$ cat src/rtl/keycode_pkg.sv
// keycode_pkg: shared types and constants for the PS/2 keycode mailbox.
//   - parser state enum, PS/2 prefix/status byte values
//   - bit positions of the keycode status word and the keycode_reset controls
//   - FIFO entry struct and a count-saturation helper
package keycode_pkg;

    localparam int unsigned CODE_W = 8;
    localparam int unsigned SEQ_W  = 8;
    localparam int unsigned SKIP_W = 8;

    typedef enum logic [2:0] {
        IDLE,
        EXT,
        BRK,
        EXT_BRK,
        SKIP
    } parse_state_e;

    localparam logic [7:0] PS2_EXT   = 8'hE0;
    localparam logic [7:0] PS2_BRK   = 8'hF0;
    localparam logic [7:0] PS2_PAUSE = 8'hE1;
    localparam logic [7:0] PS2_BAT   = 8'hAA;
    localparam logic [7:0] PS2_ACK   = 8'hFA;

    // keycode status word layout
    localparam int unsigned KC_VALID    = 31;
    localparam int unsigned KC_OVF      = 30;
    localparam int unsigned KC_CNT_LSB  = 27;
    localparam int unsigned KC_SEQ_LSB  = 16;
    localparam int unsigned KC_EXT      = 9;
    localparam int unsigned KC_BRK      = 8;
    localparam int unsigned KC_CODE_LSB = 0;

    // keycode_reset control bits
    localparam int unsigned KR_POP   = 0;
    localparam int unsigned KR_CLR   = 1;
    localparam int unsigned KR_FLUSH = 2;

    typedef struct packed {
        logic [SEQ_W-1:0]  seq;
        logic              ext;
        logic              brk;
        logic [CODE_W-1:0] code;
    } entry_t;

    // Count field is 3 bits wide and saturates at 7.
    function automatic logic [2:0] sat_count(input logic [3:0] c);
        return (c > 4'd7) ? 3'd7 : c[2:0];
    endfunction

endpackage

$ cat src/rtl/keycode_fifo.sv
// keycode_fifo: synchronous FIFO of keycode entries.
//   clk, reset     : clock, synchronous active-high reset
//   push, wr_entry : write request and data
//   pop            : drop head entry (ignored when empty)
//   flush          : empty the FIFO; overrides push and pop
//   head_c         : head entry (meaningful only when count != 0)
//   count          : number of stored entries
//   push_ok_c      : push is accepted this cycle
module keycode_fifo
    import keycode_pkg::*;
#(
    parameter  int unsigned DEPTH = 4,
    localparam int unsigned AW    = (DEPTH > 1) ? $clog2(DEPTH) : 1,
    localparam int unsigned CNT_W = AW + 1
) (
    input  logic             clk,
    input  logic             reset,
    input  logic             push,
    input  entry_t           wr_entry,
    input  logic             pop,
    input  logic             flush,
    output entry_t           head_c,
    output logic [CNT_W-1:0] count,
    output logic             push_ok_c
);

    entry_t          mem [DEPTH];
    logic [AW-1:0]   wr_ptr;
    logic [AW-1:0]   rd_ptr;
    logic            pop_ok_c;

    // A pop on a full FIFO frees the slot the same-cycle push lands in.
    assign pop_ok_c  = pop & ~flush & (count != '0);
    assign push_ok_c = push & ~flush & ((count != CNT_W'(DEPTH)) | pop_ok_c);
    assign head_c    = mem[rd_ptr];

    // Storage array, no reset needed.
    always_ff @(posedge clk) begin
        if (push_ok_c) begin
            mem[wr_ptr] <= wr_entry;
        end
    end

    // Pointers and occupancy.
    always_ff @(posedge clk) begin
        if (reset) begin
            wr_ptr <= '0;
            rd_ptr <= '0;
            count  <= '0;
        end else if (flush) begin
            wr_ptr <= '0;
            rd_ptr <= '0;
            count  <= '0;
        end else begin
            if (push_ok_c) begin
                wr_ptr <= wr_ptr + AW'(1);
            end
            if (pop_ok_c) begin
                rd_ptr <= rd_ptr + AW'(1);
            end
            case ({push_ok_c, pop_ok_c})
                2'b10:   count <= count + CNT_W'(1);
                2'b01:   count <= count - CNT_W'(1);
                default: count <= count;
            endcase
        end
    end

endmodule

$ cat src/rtl/keycode_mailbox.sv
// keycode_mailbox: PS/2 byte stream -> make/break event FIFO -> HPS status word.
//   clk_clk        : system clock
//   reset_reset    : synchronous active-high reset
//   ps2_byte       : received PS/2 byte, qualified by ps2_byte_valid
//   ps2_byte_valid : one-cycle byte strobe
//   keycode_reset  : HPS control word; rising edges of bit0 pop, bit1 clear overflow, bit2 flush
//   keycode        : status word {valid, overflow, count, seq, ext, brk, code}
//   fifo_full      : FIFO holds DEPTH entries
module keycode_mailbox
    import keycode_pkg::*;
#(
    parameter int unsigned DEPTH         = 4,
    parameter int unsigned FILTER_REPEAT = 1,
    parameter int unsigned E1_SKIP       = 7
) (
    input  logic        clk_clk,
    input  logic        reset_reset,
    input  logic [7:0]  ps2_byte,
    input  logic        ps2_byte_valid,
    input  logic [31:0] keycode_reset,
    output logic [31:0] keycode,
    output logic        fifo_full
);

    localparam int unsigned AW    = (DEPTH > 1) ? $clog2(DEPTH) : 1;
    localparam int unsigned CNT_W = AW + 1;

    parse_state_e       state;
    logic [SKIP_W-1:0]  skip_cnt;
    logic               last_v;
    logic               last_ext;
    logic [CODE_W-1:0]  last_code;
    logic               emit_v;
    logic               emit_ext;
    logic               emit_brk;
    logic [CODE_W-1:0]  emit_code;

    logic               is_ext_c;
    logic               is_brk_c;
    logic               cand_v_c;
    logic               cand_ext_c;
    logic               cand_brk_c;
    logic               drop_c;

    logic [2:0]         sw_q;
    logic               pop_p;
    logic               clr_p;
    logic               flush_p;
    logic               unused_sw_bits;

    logic [SEQ_W-1:0]   seq;
    logic               overflow;
    entry_t             wr_entry_c;
    entry_t             head_c;
    logic [CNT_W-1:0]   fifo_count;
    logic               push_ok_c;
    logic [31:0]        kc_next_c;

    assign is_ext_c       = (ps2_byte == PS2_EXT);
    assign is_brk_c       = (ps2_byte == PS2_BRK);
    assign unused_sw_bits = ^keycode_reset[31:3];

    // Classify the current byte: does it complete an event, and of which kind.
    always_comb begin
        cand_v_c   = 1'b0;
        cand_ext_c = 1'b0;
        cand_brk_c = 1'b0;
        if (ps2_byte_valid) begin
            case (state)
                IDLE: begin
                    cand_v_c = ~is_ext_c & ~is_brk_c & (ps2_byte != PS2_PAUSE) &
                               (ps2_byte != PS2_BAT) & (ps2_byte != PS2_ACK);
                end
                EXT: begin
                    cand_v_c   = ~is_ext_c & ~is_brk_c;
                    cand_ext_c = 1'b1;
                end
                BRK: begin
                    cand_v_c   = ~is_ext_c & ~is_brk_c;
                    cand_brk_c = 1'b1;
                end
                EXT_BRK: begin
                    cand_v_c   = ~is_ext_c & ~is_brk_c;
                    cand_ext_c = 1'b1;
                    cand_brk_c = 1'b1;
                end
                default: begin
                end
            endcase
        end
        // Typematic repeat: same make as the last one with no break between.
        drop_c = (FILTER_REPEAT != 0) & cand_v_c & ~cand_brk_c & last_v &
                 (last_ext == cand_ext_c) & (last_code == ps2_byte);
    end

    // Parser FSM, repeat-filter memory and registered emit.
    always_ff @(posedge clk_clk) begin
        if (reset_reset) begin
            state     <= IDLE;
            skip_cnt  <= '0;
            last_v    <= 1'b0;
            last_ext  <= 1'b0;
            last_code <= '0;
            emit_v    <= 1'b0;
            emit_ext  <= 1'b0;
            emit_brk  <= 1'b0;
            emit_code <= '0;
        end else begin
            emit_v <= cand_v_c & ~drop_c;
            if (cand_v_c) begin
                emit_ext  <= cand_ext_c;
                emit_brk  <= cand_brk_c;
                emit_code <= ps2_byte;
                if (cand_brk_c) begin
                    last_v <= 1'b0;
                end else begin
                    last_v    <= 1'b1;
                    last_ext  <= cand_ext_c;
                    last_code <= ps2_byte;
                end
            end
            if (ps2_byte_valid) begin
                case (state)
                    IDLE: begin
                        if (is_ext_c) begin
                            state <= EXT;
                        end else if (is_brk_c) begin
                            state <= BRK;
                        end else if ((ps2_byte == PS2_PAUSE) && (E1_SKIP != 0)) begin
                            state    <= SKIP;
                            skip_cnt <= SKIP_W'(E1_SKIP);
                        end
                    end
                    EXT: begin
                        if (is_brk_c) begin
                            state <= EXT_BRK;
                        end else if (!is_ext_c) begin
                            state <= IDLE;
                        end
                    end
                    BRK, EXT_BRK: begin
                        state <= IDLE;
                    end
                    SKIP: begin
                        skip_cnt <= skip_cnt - SKIP_W'(1);
                        if (skip_cnt <= SKIP_W'(1)) begin
                            state <= IDLE;
                        end
                    end
                    default: begin
                        state <= IDLE;
                    end
                endcase
            end
        end
    end

    // Rising-edge detect on the software control bits.
    always_ff @(posedge clk_clk) begin
        if (reset_reset) begin
            sw_q    <= '0;
            pop_p   <= 1'b0;
            clr_p   <= 1'b0;
            flush_p <= 1'b0;
        end else begin
            sw_q    <= keycode_reset[2:0];
            pop_p   <= keycode_reset[KR_POP]   & ~sw_q[KR_POP];
            clr_p   <= keycode_reset[KR_CLR]   & ~sw_q[KR_CLR];
            flush_p <= keycode_reset[KR_FLUSH] & ~sw_q[KR_FLUSH];
        end
    end

    always_comb begin
        wr_entry_c      = '0;
        wr_entry_c.seq  = seq;
        wr_entry_c.ext  = emit_ext;
        wr_entry_c.brk  = emit_brk;
        wr_entry_c.code = emit_code;
    end

    keycode_fifo #(
        .DEPTH (DEPTH)
    ) u_fifo (
        .clk       (clk_clk),
        .reset     (reset_reset),
        .push      (emit_v),
        .wr_entry  (wr_entry_c),
        .pop       (pop_p),
        .flush     (flush_p),
        .head_c    (head_c),
        .count     (fifo_count),
        .push_ok_c (push_ok_c)
    );

    // Sequence stamp and sticky overflow; a flushed push is not an overflow.
    always_ff @(posedge clk_clk) begin
        if (reset_reset) begin
            seq      <= '0;
            overflow <= 1'b0;
        end else begin
            if (push_ok_c) begin
                seq <= seq + SEQ_W'(1);
            end
            overflow <= (overflow & ~clr_p) | (emit_v & ~flush_p & ~push_ok_c);
        end
    end

    // Status word assembly; entry fields read as zero when empty.
    always_comb begin
        kc_next_c                        = '0;
        kc_next_c[KC_OVF]                = overflow;
        kc_next_c[KC_CNT_LSB +: 3]       = sat_count(4'(fifo_count));
        if (fifo_count != '0) begin
            kc_next_c[KC_VALID]              = 1'b1;
            kc_next_c[KC_SEQ_LSB +: SEQ_W]   = head_c.seq;
            kc_next_c[KC_EXT]                = head_c.ext;
            kc_next_c[KC_BRK]                = head_c.brk;
            kc_next_c[KC_CODE_LSB +: CODE_W] = head_c.code;
        end
    end

    always_ff @(posedge clk_clk) begin
        if (reset_reset) begin
            keycode   <= '0;
            fifo_full <= 1'b0;
        end else begin
            keycode   <= kc_next_c;
            fifo_full <= (fifo_count == CNT_W'(DEPTH));
        end
    end

endmodule

$ cat config.mk
export PLATFORM = ihp-sg13g2
export DESIGN_NAME = keycode_mailbox
export DESIGN_NICKNAME = d
export VERILOG_FILES = /design/src/rtl/keycode_pkg.sv /design/src/rtl/keycode_fifo.sv /design/src/rtl/keycode_mailbox.sv
export SDC_FILE = /design/constraint.sdc
export NUM_CORES = 1
export LEC_CHECK = 0
export BUFFER_PORTS_ARGS = -buffer_cell sg13g2_buf_2
export CAP_MARGIN = 5
export CORE_MARGIN = 22
export CORE_UTILIZATION = 30
export DETAILED_ROUTE_END_ITERATION = 6
export PLACE_DENSITY = 0.5
export SLEW_MARGIN = 10
export SYNTH_ARGS = -nofsm -noshare
export SYNTH_HDL_FRONTEND = slang
export SYNTH_HIERARCHICAL = 1
export SYNTH_SLANG_ARGS = --single-unit
$ cat constraint.sdc
create_clock -name clk_clk -period 3.1 [get_ports clk_clk]
set_clock_uncertainty 0.2 [all_clocks]
set_input_delay 0.155 -clock clk_clk [delete_from_list [all_inputs] [get_ports clk_clk]]
set_output_delay 0.155 -clock clk_clk [all_outputs]
set_load 0.03 [all_outputs]
Word level (Yosys, flattened, before mapping)
Memory sizes are Yosys's and may differ from the RTL's. A register that Yosys moved wholly into a read port is not among the register bits. Cells that the tools add are included.

Bits in registers: 69. Latch bits: 0. RAM bits: 72. Word-level logic and storage cells: 116. ROM bits: 0. Memories kept: 1.

Shift-type cells: 0. Bitwise gates (word level): 31. $mul: 0. $lt $le $gt $ge: 1. Multiplexer cells: 22. Divide/modulo/power cells: 0. Add/sub/neg operators: 6. Reduce and logical (&&, ||, !) cells: 12. Eq/ne operators: 22.

Memory list: u_fifo.mem (words 4, width 18, read ports 1, clocked after Yosys merged registers in 1, wr ports 1, line keycode_fifo.sv:27) `entry_t mem [DEPTH];`.

Operators by type and width (number): 8-bit == test (second input constant) (3); 8-bit 2-to-1 mux (3); 8-bit != test (second input constant) (3); 1-bit AND (18); 3-bit 2-to-1 mux (6); 8-bit one-hot mux with 2 select lines (1); 1-bit NOT (11); 1-bit 2-to-1 mux (9); 3-bit one-hot mux with 3 select lines (1); 8-bit by 1-bit adder with 8-bit output (second input constant) (1); 8-bit == test (1); 8-bit by 1-bit <= comparator with 1-bit output (second input constant) (1); 2-bit != test (second input constant) (4); 2-bit OR reduction (4); 8-bit by 1-bit subtractor with 8-bit output (second input constant) (1); 3-bit by 2-bit == test with 1-bit output (second input constant) (2); 3-bit == test (second input constant) (2); 3-bit != test (second input constant) (2); 3-bit one-hot mux with 2 select lines (1); 5-bit AND reduction (1); 2-bit by 1-bit adder with 2-bit output (second input constant) (2); 4-bit != test (second input constant) (1); 4-bit AND reduction (1); 2-bit nonzero test (2); 12 further kinds (13).

Logic depth before layout (Yosys ltp)
Gate-level depths: netlist of the first run.

Depth after elaboration: 14. Gate-level depth with buffers: 8.

Hierarchy
The synthesis of the first run kept the hierarchy.

Modules (own cells, without submodules): keycode_fifo (area an instance 6593.5 um^2, instances 1, cells an instance 229); keycode_mailbox (area an instance 5833.2 um^2, instances 1, cells an instance 310).

Worst setup path after synthesis of the first run
Ideal clock, no wire load.

Path type: flip-flop to flip-flop. From: register u_fifo.count[0]. To: register seq[7]. Cell stages (with the launch flop): 9. Period minus slack after synthesis: 1.384 ns. Arrival: 1.060 ns. Path slack: 1.716 ns. Path through: dfrbpq_1 nor2_1 a21o_2 inv_4 and4_1 nand4_1 nor2_1 xnor2_1 nor2_1.

Word-level cells in the longest chain between the ends: 4.

Ends and longest elaborated chain: from (decl) (line keycode_fifo.sv:23) `output logic [CNT_W-1:0] count,`; from (signal assigned) (line keycode_fifo.sv:62) `2'b10: count <= count + CNT_W'(1);`; from (signal assigned) (line keycode_fifo.sv:63) `2'b01: count <= count - CNT_W'(1);`; from (signal assigned) (line keycode_fifo.sv:64) `default: count <= count;`; 3-bit nonzero test (line keycode_fifo.sv:33) `assign pop_ok_c = pop & ~flush & (count != '0);`; 1-bit AND (line keycode_fifo.sv:33); 1-bit bitwise OR (*) (line keycode_fifo.sv:34) `assign push_ok_c = push & ~flush & ((count != CNT_W'(DEPTH)) | pop_ok_c);`; 1-bit AND (*) (line keycode_fifo.sv:34); named net push_ok_c (line keycode_mailbox.sv:56) `logic push_ok_c;`; to (signal assigned) (line keycode_mailbox.sv:202) `seq <= seq + SEQ_W'(1);`; to (decl) (line keycode_mailbox.sv:51) `logic [SEQ_W-1:0] seq;`.

Mark *: on every way through the listed nets, which the timed path passes. The rest lies on a longest branch. A chain may end at the register's enable or synchronous reset.

Worst setup path in the final report of the first run
From: register u_fifo.count[2]. To: memory u_fifo/mem[1][10] (netlist name).

Word-level cells in the longest chain between the ends: 6.

Ends and longest elaborated chain: 3-bit nonzero test (line keycode_fifo.sv:33); 1-bit AND (line keycode_fifo.sv:33); 1-bit bitwise OR (*) (line keycode_fifo.sv:34); 1-bit AND (*) (line keycode_fifo.sv:34); named net push_ok_c (line keycode_mailbox.sv:56); 1-bit 2-to-1 mux (*) (line keycode_fifo.sv:39) `if (push_ok_c) begin`; 1-bit 2-to-1 mux (not written as such) (*) (line keycode_fifo.sv:40) `mem[wr_ptr] <= wr_entry;`; to (decl) (line keycode_fifo.sv:27).

Marks and branches as above.

==> results of run 1 <==
[cells in the final DEF, fill, tap and decap left out, types with 3 or more instances in the layout]
master         count
dfrbpq_1         152
tiehi            152
mux2_1            92
nor2b_1           41
buf_2             39
nor2_1            38
buf_8             33
buf_1             31
inv_1             26
and2_1            25
mux4_1            18
buf_16            16
a21oi_1           15
o21ai_1           15
dlygate4sd3_1     14
xnor2_1           11
nand2_1           10
nor3_1            10
xor2_1             9
tielo              9
nand4_1            8
nand3_1            8
nand2b_1           6
a221oi_1           4
nor4_1             4
a22oi_1            3
nand3b_1           3
or2_1              3
[flip-flops by register name (all words and copies together), names as in the netlist, 2 cells and up, named ones only]
name / flops
keycode: 23
u_fifo/count: 3
last_code: 8
u_fifo/wr_ptr: 2
seq: 8
sw_q: 3
skip_cnt: 8
u_fifo/mem: 72
u_fifo/rd_ptr: 2
emit_code: 8
state: 3
[logic make-up after synthesis]
logic type / share of synthesized area, %
muxes: 19.0
and+or+nand+nor: 11.7
other: 0.175
AOI/OAI and AO/OA: 3.24
buffers and inverters: 3.71
xor gates and xnor gates: 2.34
DFF: 59.9
[layer usage]
layer	vias up	wire (um)	GRT usage, %
Metal1	2376	-	-
Metal2	1891	10900	10.8
Metal3	24	8720	7.46
Metal4	0	86	0
Metal5	-	0	0
[worst max-delay path by stage]
| stage | slack (ns) | endpoint |
|---|---|---|
| floorplan | 1.72 | seq[7] |
| global placement | 1.15 | u_fifo/mem[1][11] |
| detailed placement | 1.08 | u_fifo/mem[1][11] |
| CTS | 1.07 | u_fifo/mem[1][11] |
| global route | 0.95 | u_fifo/mem[1][11] |
| finish | 1.14 | u_fifo/mem[1][10] |
[cell usage after synthesis (all sizes together)]
cell type	count	share of area, %
dfrbpq	152	60
mux2	92	13
nor2b	41	3.0
nor2	38	2.2
buf	33	2.8
and2	25	1.8
inv	19	0.88
mux4	18	5.5
a21oi	15	1.1
o21ai	15	1.1
xnor2	11	1.3
nand2	10	0.58
nor3	10	0.73
xor2	9	1.1
nand3	8	0.58
nand4	8	0.70
nand2b	6	0.44
nor4	5	0.53
a221oi	4	0.47
or2	4	0.31
a21o	3	0.32
a22oi	3	0.26
nand3b	3	0.31
or4	2	0.23
tiehi	2	0.12
and4	1	0.12
or3	1	0.10
tielo	1	0.058
[worst max-delay path, cell delays in order, from the launching register on]
cell and delay, ns:
dfrbpq_1 0.22, nor2b_1 0.10, a21o_2 0.18, inv_4 0.04, buf_1 0.17, nand3b_1 0.32
buf_1 0.25, buf_1 0.21, mux2_1 0.17
[area by class of cell]
type	count	area share, %
Clock buffer	49	9.66
Clock inverter	8	0.280
Inverter	19	0.699
Multi-Input combinational cell	332	28.9
Sequential cell	152	47.8
Tie cell	161	7.50
Timing Repair Buffer	84	5.18
[where the power goes]
group	internal, mW	switching [mW]	total [mW]
logic	0.109	0.0968	0.206
clock network	1.54	0.666	2.20
registers	2.77	0.0343	2.80
[what timing repair did]
item,CTS,global route
endpoints found under the hold margin,47,0
hold buffers,14,0
endpoints found under the setup margin,0,0
==> results.toml, run 1 <==
[timing]
fin_ws_ns = 1.14
report.final.slew_viol_count = 0
fanout_violations = 1
slew_headroom_pct = 73.7
setup_tns_ns = 0
holdWs_ns = 0.0239
setup_violations = 0
period_needed_ns = 1.96
max_freq_ghz = 0.509
worst_pin_slew_ns = 0.659
finalCritPeriodShare_pct = 63.3
hold_violations = 0
rsz0062_at_grt = "false"

[min_path]
hold_start = "sw_q[2]"
whs_endpoint = "flush_p"
min_path_cells = 1
worstHoldPathType = "reg -> reg"

[route]
route.detailed.drc = 0
finalWirelength_um = 19700
num_vias = 4291
vias_per_cell = 5.33
first_pass_iters = 4
wire_per_inst_um = 24.4
drt-initial-drc-count = 110
postRouteAntennaNets = 0

[setup_path]
r2r-end = "u_fifo/mem[1][10]"
crit_required_ns = 3.15
critPathLaunch = "u_fifo/count[2]"
rrSetupSlack_ns = 1.14
crit_path_max_fanout = 7
rr_worst_depth = 8
worstPathArrival_ns = 2.01
critPathLaunchType = "register"
critical_path_class = "reg -> reg"
endpoint_kind = "register"
r2r-start = "u_fifo/count[2]"

[yosys]
synth_area_per_cell_um2 = 23.1
ys_ff_latch = 152
yosys_warnings = 4
ys_types = 35
ys_seq_area_share_pct = 59.9
syn_inst = 539
syn-cell-area_um2 = 12400

[outcome]
outcome = "finished with violations"
violations = "fanout limit"

[cts]
cts_tree = "done"
ctsRootBufferMaster = "buf_8"
clkLatencyLatePin_ns = 0.37
clockBufferDepth = 3
ctsResizeCount = 0
postCtsSetupBuffers = 0
htree_levels = 5
numCtsBuffers = 49
clock-sinks = 152
path_clk_slew_ns = 0.02

[job]
maxCapViolations = 0

[power_and_ir_drop]
p_leak_nw = 1660
finalPower_mw = 5.21
p_per_area_nw_per_um2 = 334
ir_drop_mv = 4.77

[floorplan]
fp.coreArea_um2 = 40700
die_area_um2 = 61300
start_util_pct = 30.5
rows = 53
die_height_um = 248
io_pins = 76
die_w_um = 248
tap_cells = 0

[place]
dp_slack_ns = 1.08
place_area_um2 = 13800
portBuffers = 37
gp_congestion = 0.489
dp_hpwl_um = 14400
place_inst = 734

[cells_and_area]
fin_nets = 842
drive_above_1_share_pct = 11.4
seqCellArea_um2 = 7450
final_core_util_pct = 38.3
synthToLayoutAreaGrowth_pct = 25.3
num-fill-cells = 2478
multiInputGateArea_um2 = 4500
antenna_cells = 0
final_cell_area_um2 = 15600
stdcell_count = 805

[grt]
antenna_found_initial = 0
grt_use_total_pct = 4.48
grt_pass1_vias = 4851
grt_max_degree = 17
grt_pass1_wl_um = 31700
grt.overflow.total = 0
Note: power is estimated with default switching activity, not from simulation.
==> run 2: changes to the inputs <==
==> constraint.sdc (replaced) <==
create_clock -name clk_clk -period 1.9 [get_ports clk_clk]
set_clock_uncertainty 0.2 [all_clocks]
set_input_delay 0.095 -clock clk_clk [delete_from_list [all_inputs] [get_ports clk_clk]]
set_output_delay 0.095 -clock clk_clk [all_outputs]
set_load 0.03 [all_outputs]
==> results.toml, run 2 (synthesis results as in run 1) <==
[setup_path]
cp_top_family = "buffers and inverters"
cpMostUsedCell = "dlygate4sd3_1"
crit_required_ns = 1.94
endpoint_kind = "register"
critical_path_class = "in -> reg"
crit_path_max_incr_delay_ns = 0.41
worstPathArrival_ns = 1.72
crit_path_max_fanout = 6
cp_cell_sequence = "dlygate4sd3_1, buf_2, nand3b_1, nor4_2, nand4_1, dlygate4sd3_1, a21oi_1"
critPathLaunchType = "input pin"
crit_slowest_cell = "dlygate4sd3_1"
cp_num_buf_inv = 3

[route]
route.detailed.drc = 0
wl_metal3_um = 8890
wl_metal4_um = 240
num_vias = 4331
finalWirelength_um = 20000
vias_per_cell = 5.29
postRouteAntennaNets = 0
wire_per_inst_um = 24.5
first_pass_iters = 4
drt-initial-drc-count = 152
metal2Wirelength_um = 10900

[power_and_ir_drop]
p_int_mw = 7.20
p_clk_share_pct = 42.3
p_leak_nw = 1650
p_seq_share_pct = 53.6
swShare_pct = 15.4
p_comb_share_pct = 4.1
p_per_area_nw_per_um2 = 541
ir_drop_mv = 9.75
power_switching_mw = 1.31

[outcome]
violations = "fanout limit"
outcome = "finished with violations"

[place]
gp_congestion = 0.488
place_area_um2 = 13800
dp_hpwl_um = 14700
portBuffers = 37

[timing]
report.final.slew_viol_count = 0
max_freq_ghz = 0.596
holdWs_ns = 0.0231
slew_headroom_pct = 85.0
fanout_violations = 1
rsz0062_at_grt = "false"
setup_tns_ns = 0
setup_violations = 0
worst_pin_slew_ns = 0.376
hold_violations = 0
finalCritPeriodShare_pct = 88.3
period_needed_ns = 1.68

[cells_and_area]
antenna_cells = 0
layout_common_cells = "152 x dfrbpq_1, 152 x tiehi, 92 x mux2_1"
drive_above_1_share_pct = 11.5
final_cell_area_um2 = 15700
largest_reg_flops = 72
synthToLayoutAreaGrowth_pct = 26.6
fin_nets = 855
reg.largest.list = "u_fifo/mem x72, keycode x23"
largest-register = "u_fifo/mem"

[floorplan]
start_util_pct = 30.5
fp.coreArea_um2 = 40700
io_pins = 76
die_w_um = 248
die_area_um2 = 61300
tap_cells = 0
rows = 53
die_height_um = 248

[grt]
grt_use_total_pct = 4.56
grt_max_degree = 17
grt_pass1_vias = 4882
antenna_found_initial = 0
grt.overflow.total = 0
grt_pass1_wl_um = 32400

[cts]
clkLatencyLatePin_ns = 0.37
clockBufferDepth = 3
clock-sinks = 152
hold_buffers = 21
postCtsSetupBuffers = 0
ctsRootBufferMaster = "buf_8"
numCtsBuffers = 49
htree_levels = 5
path_clk_slew_ns = 0.03
cts_tree = "done"
ctsResizeCount = 0

[min_path]
worstHoldPathType = "reg -> reg"

[job]
maxCapViolations = 0
-- run 2: cell types whose count changed in the layout (fill, tap and decap cells not counted), sizes merged --
cell and delta:
dlygate4sd3 +7, buf +6
-- run 2: stage by stage --
step           instances  setup WS (ns)  total power [mW]  util, %
2_1_floorplan        697          0.516              4.84        -
3_3_place_gp         740          0.312              4.92     34.0
3_5_place_dp         740          0.297              4.93     34.0
4_1_cts              818          0.231              8.59     38.7
5_1_grt              818          0.123              8.79     38.7
6_report             818          0.221              8.52     38.7
-- run 2: area by class of cell --
| cell class | count | area, um^2 |
|---|---|---|
| clock buffer | 49 | 1500 |
| clock inverter | 8 | 43.5 |
| fill | 2490 | 24900 |
| inverter | 19 | 109 |
| multi-input combinational | 332 | 4500 |
| sequential | 152 | 7450 |
| tie | 161 | 1170 |
| timing repair buffer | 97 | 969 |
-- run 2: worst register-to-register path: stages (launching register included) --
cell and delay (ns):
dfrbpq_1 0.20, or4_1 0.24, or4_1 0.20, a21oi_1 0.13, nand3_1 0.09, dlygate4sd3_1 0.40, a21oi_1 0.08
-- run 2: worst paths after layout --
check,startpoint,end,slack (ns),cells past startpoint
max,ps2_byte[2],state[2],0.22,7
min,sw_q[1],clr_p,0.02,1
max reg2reg,skip_cnt[2],state[1],0.23,6
min reg2reg,sw_q[1],clr_p,0.02,1
-- run 2: power groups by stage --
stage / clock, mW / combinational (mW) / sequential, mW
4_1_cts: 3.67 / 0.346 / 4.57
6_report: 3.60 / 0.346 / 4.57
2_1_floorplan: 0 / 0.256 / 4.59
3_3_place_gp: 0 / 0.319 / 4.60
5_1_grt: 3.82 / 0.385 / 4.58
3_5_place_dp: 0 / 0.322 / 4.60
-- run 2: layer usage --
layer	part of all wire [%]	global-route usage, %	up-vias
Metal4	1.2	0	0
Metal3	44	7.44	48
Metal1	-	-	2392
Metal2	54	11.2	1891
Metal5	0	0	-
==> run 3: changes to the inputs <==
--- a/config.mk
+++ b/config.mk
@@ -7,6 +7,7 @@
 export LEC_CHECK = 0
 export BUFFER_PORTS_ARGS = -buffer_cell sg13g2_buf_2
 export CAP_MARGIN = 5
+export CORE_ASPECT_RATIO = 0.5
 export CORE_MARGIN = 22
 export CORE_UTILIZATION = 30
 export DETAILED_ROUTE_END_ITERATION = 6
==> results.toml, run 3 (synthesis results as in run 1) <==
[outcome]
outcome = "finished with violations"
violations = "fanout limit"

[timing]
rsz0062_at_grt = "false"
finalCritPeriodShare_pct = 91.0
worst_pin_slew_ns = 0.386
hold_violations = 0
report.final.slew_viol_count = 0
fanout_violations = 1
holdWs_ns = 0.0225
period_needed_ns = 1.73
setup_violations = 0
slew_headroom_pct = 84.6
max_freq_ghz = 0.578
setup_tns_ns = 0

[cts]
clock-sinks = 152
path_clk_slew_ns = 0.02
clockBufferDepth = 3
htree_levels = 5
clkLatencyLatePin_ns = 0.28
numCtsBuffers = 49
ctsRootBufferMaster = "buf_16"
ctsResizeCount = 0
cts_tree = "done"
postCtsSetupBuffers = 0
hold_buffers = 14

[route]
wl_metal4_um = 125
route.detailed.drc = 0
vias_per_cell = 5.25
finalWirelength_um = 19600
num_vias = 4254
postRouteAntennaNets = 0
metal2Wirelength_um = 10500
drt-initial-drc-count = 121
wl_metal3_um = 8940
first_pass_iters = 4
wire_per_inst_um = 24.1

[power_and_ir_drop]
p_leak_nw = 1610
finalPower_mw = 9.99
ir_drop_mv = 3.50
p_per_area_nw_per_um2 = 612

[min_path]
whs_endpoint = "pop_p"
hold_start = "sw_q[0]"
worstHoldPathType = "reg -> reg"
min_path_cells = 1

[grt]
antenna_found_initial = 0
grt_pass1_vias = 4719
grt.overflow.total = 0
grt_max_degree = 17
grt_use_total_pct = 4.25
grt_pass1_wl_um = 31300

[setup_path]
endpoint_kind = "register"
critical_path_class = "in -> reg"
critPathLaunchType = "input pin"
crit_required_ns = 1.85
crit_path_max_fanout = 6
r2r-start = "u_fifo/count[2]"
r2r-end = "u_fifo/mem[1][10]"
rrSetupSlack_ns = 0.33
rr_worst_depth = 7
worstPathArrival_ns = 1.68

[place]
portBuffers = 37
dp_hpwl_um = 13900
gp_congestion = 0.477
place_area_um2 = 13800

[cells_and_area]
reg.largest.list = "u_fifo/mem x72, keycode x23"
synthToLayoutAreaGrowth_pct = 31.4
fin_nets = 847
final_cell_area_um2 = 16300
largest_reg_flops = 72
drive_above_1_share_pct = 11.5
layout_common_cells = "152 x dfrbpq_1, 152 x tiehi, 92 x mux2_1"
antenna_cells = 0
largest-register = "u_fifo/mem"

[floorplan]
io_pins = 76
die_area_um2 = 62400
fp.coreArea_um2 = 40200
start_util_pct = 30.9
die_w_um = 332
tap_cells = 0
die_height_um = 188
rows = 37

[job]
maxCapViolations = 0
run 3: cell count changes in the layout (fill, tap and decap cells not counted), sizes merged:
cell and change:
buf -1, dlygate4sd3 -7
run 3: layer usage:
layer | part of all wire [%] | GRT usage, % | vias up
Metal5 | 0 | 0 | -
Metal2 | 54 | 10.1 | 1846
Metal3 | 46 | 7.18 | 23
Metal4 | 0.64 | 0 | 0
Metal1 | - | - | 2385
run 3: worst max-delay path by stage:
| stage | start | to |
|---|---|---|
| 3_5_place_dp | emit_v | u_fifo/mem[0][0] |
| 4_1_cts | ps2_byte[2] | state[2] |
| 2_1_floorplan | u_fifo/count[0] | seq[7] |
| 5_1_grt | ps2_byte[2] | state[2] |
| 6_report | ps2_byte[2] | state[2] |
| 3_3_place_gp | u_fifo/count[2] | u_fifo/mem[0][11] |
run 3: power breakdown:
part           total (mW)  switching, mW  internal, mW
Combinational       0.338          0.158         0.179
Clock                5.09           1.34          3.74
Sequential           4.57         0.0526          4.52
run 3: final cells by class:
| cell class | count | area [um^2] |
|---|---|---|
| tie cells | 161 | 1170 |
| clock buffers | 49 | 2220 |
| repair buffers | 89 | 846 |
| fillers | 2384 | 23900 |
| clock inverters | 8 | 43.5 |
| inverters | 19 | 109 |
| flip-flops and latches | 152 | 7450 |
| multi-input cells | 332 | 4500 |
run 3: through the flow:
stage	utilization, %	std cells	setup WS (ns)
floorplan	-	697	0.516
global placement	34.4	739	0.312
detailed placement	34.4	739	0.301
CTS	40.6	810	0.204
global route	40.6	810	0.129
finish	40.6	810	0.171
run 3: worst max-delay path: stages:
cell,delay [ns]
dlygate4sd3_1,0.36
buf_2,0.09
nand3b_1,0.27
nor4_2,0.25
nand4_1,0.14
dlygate4sd3_1,0.40
a21oi_1,0.07
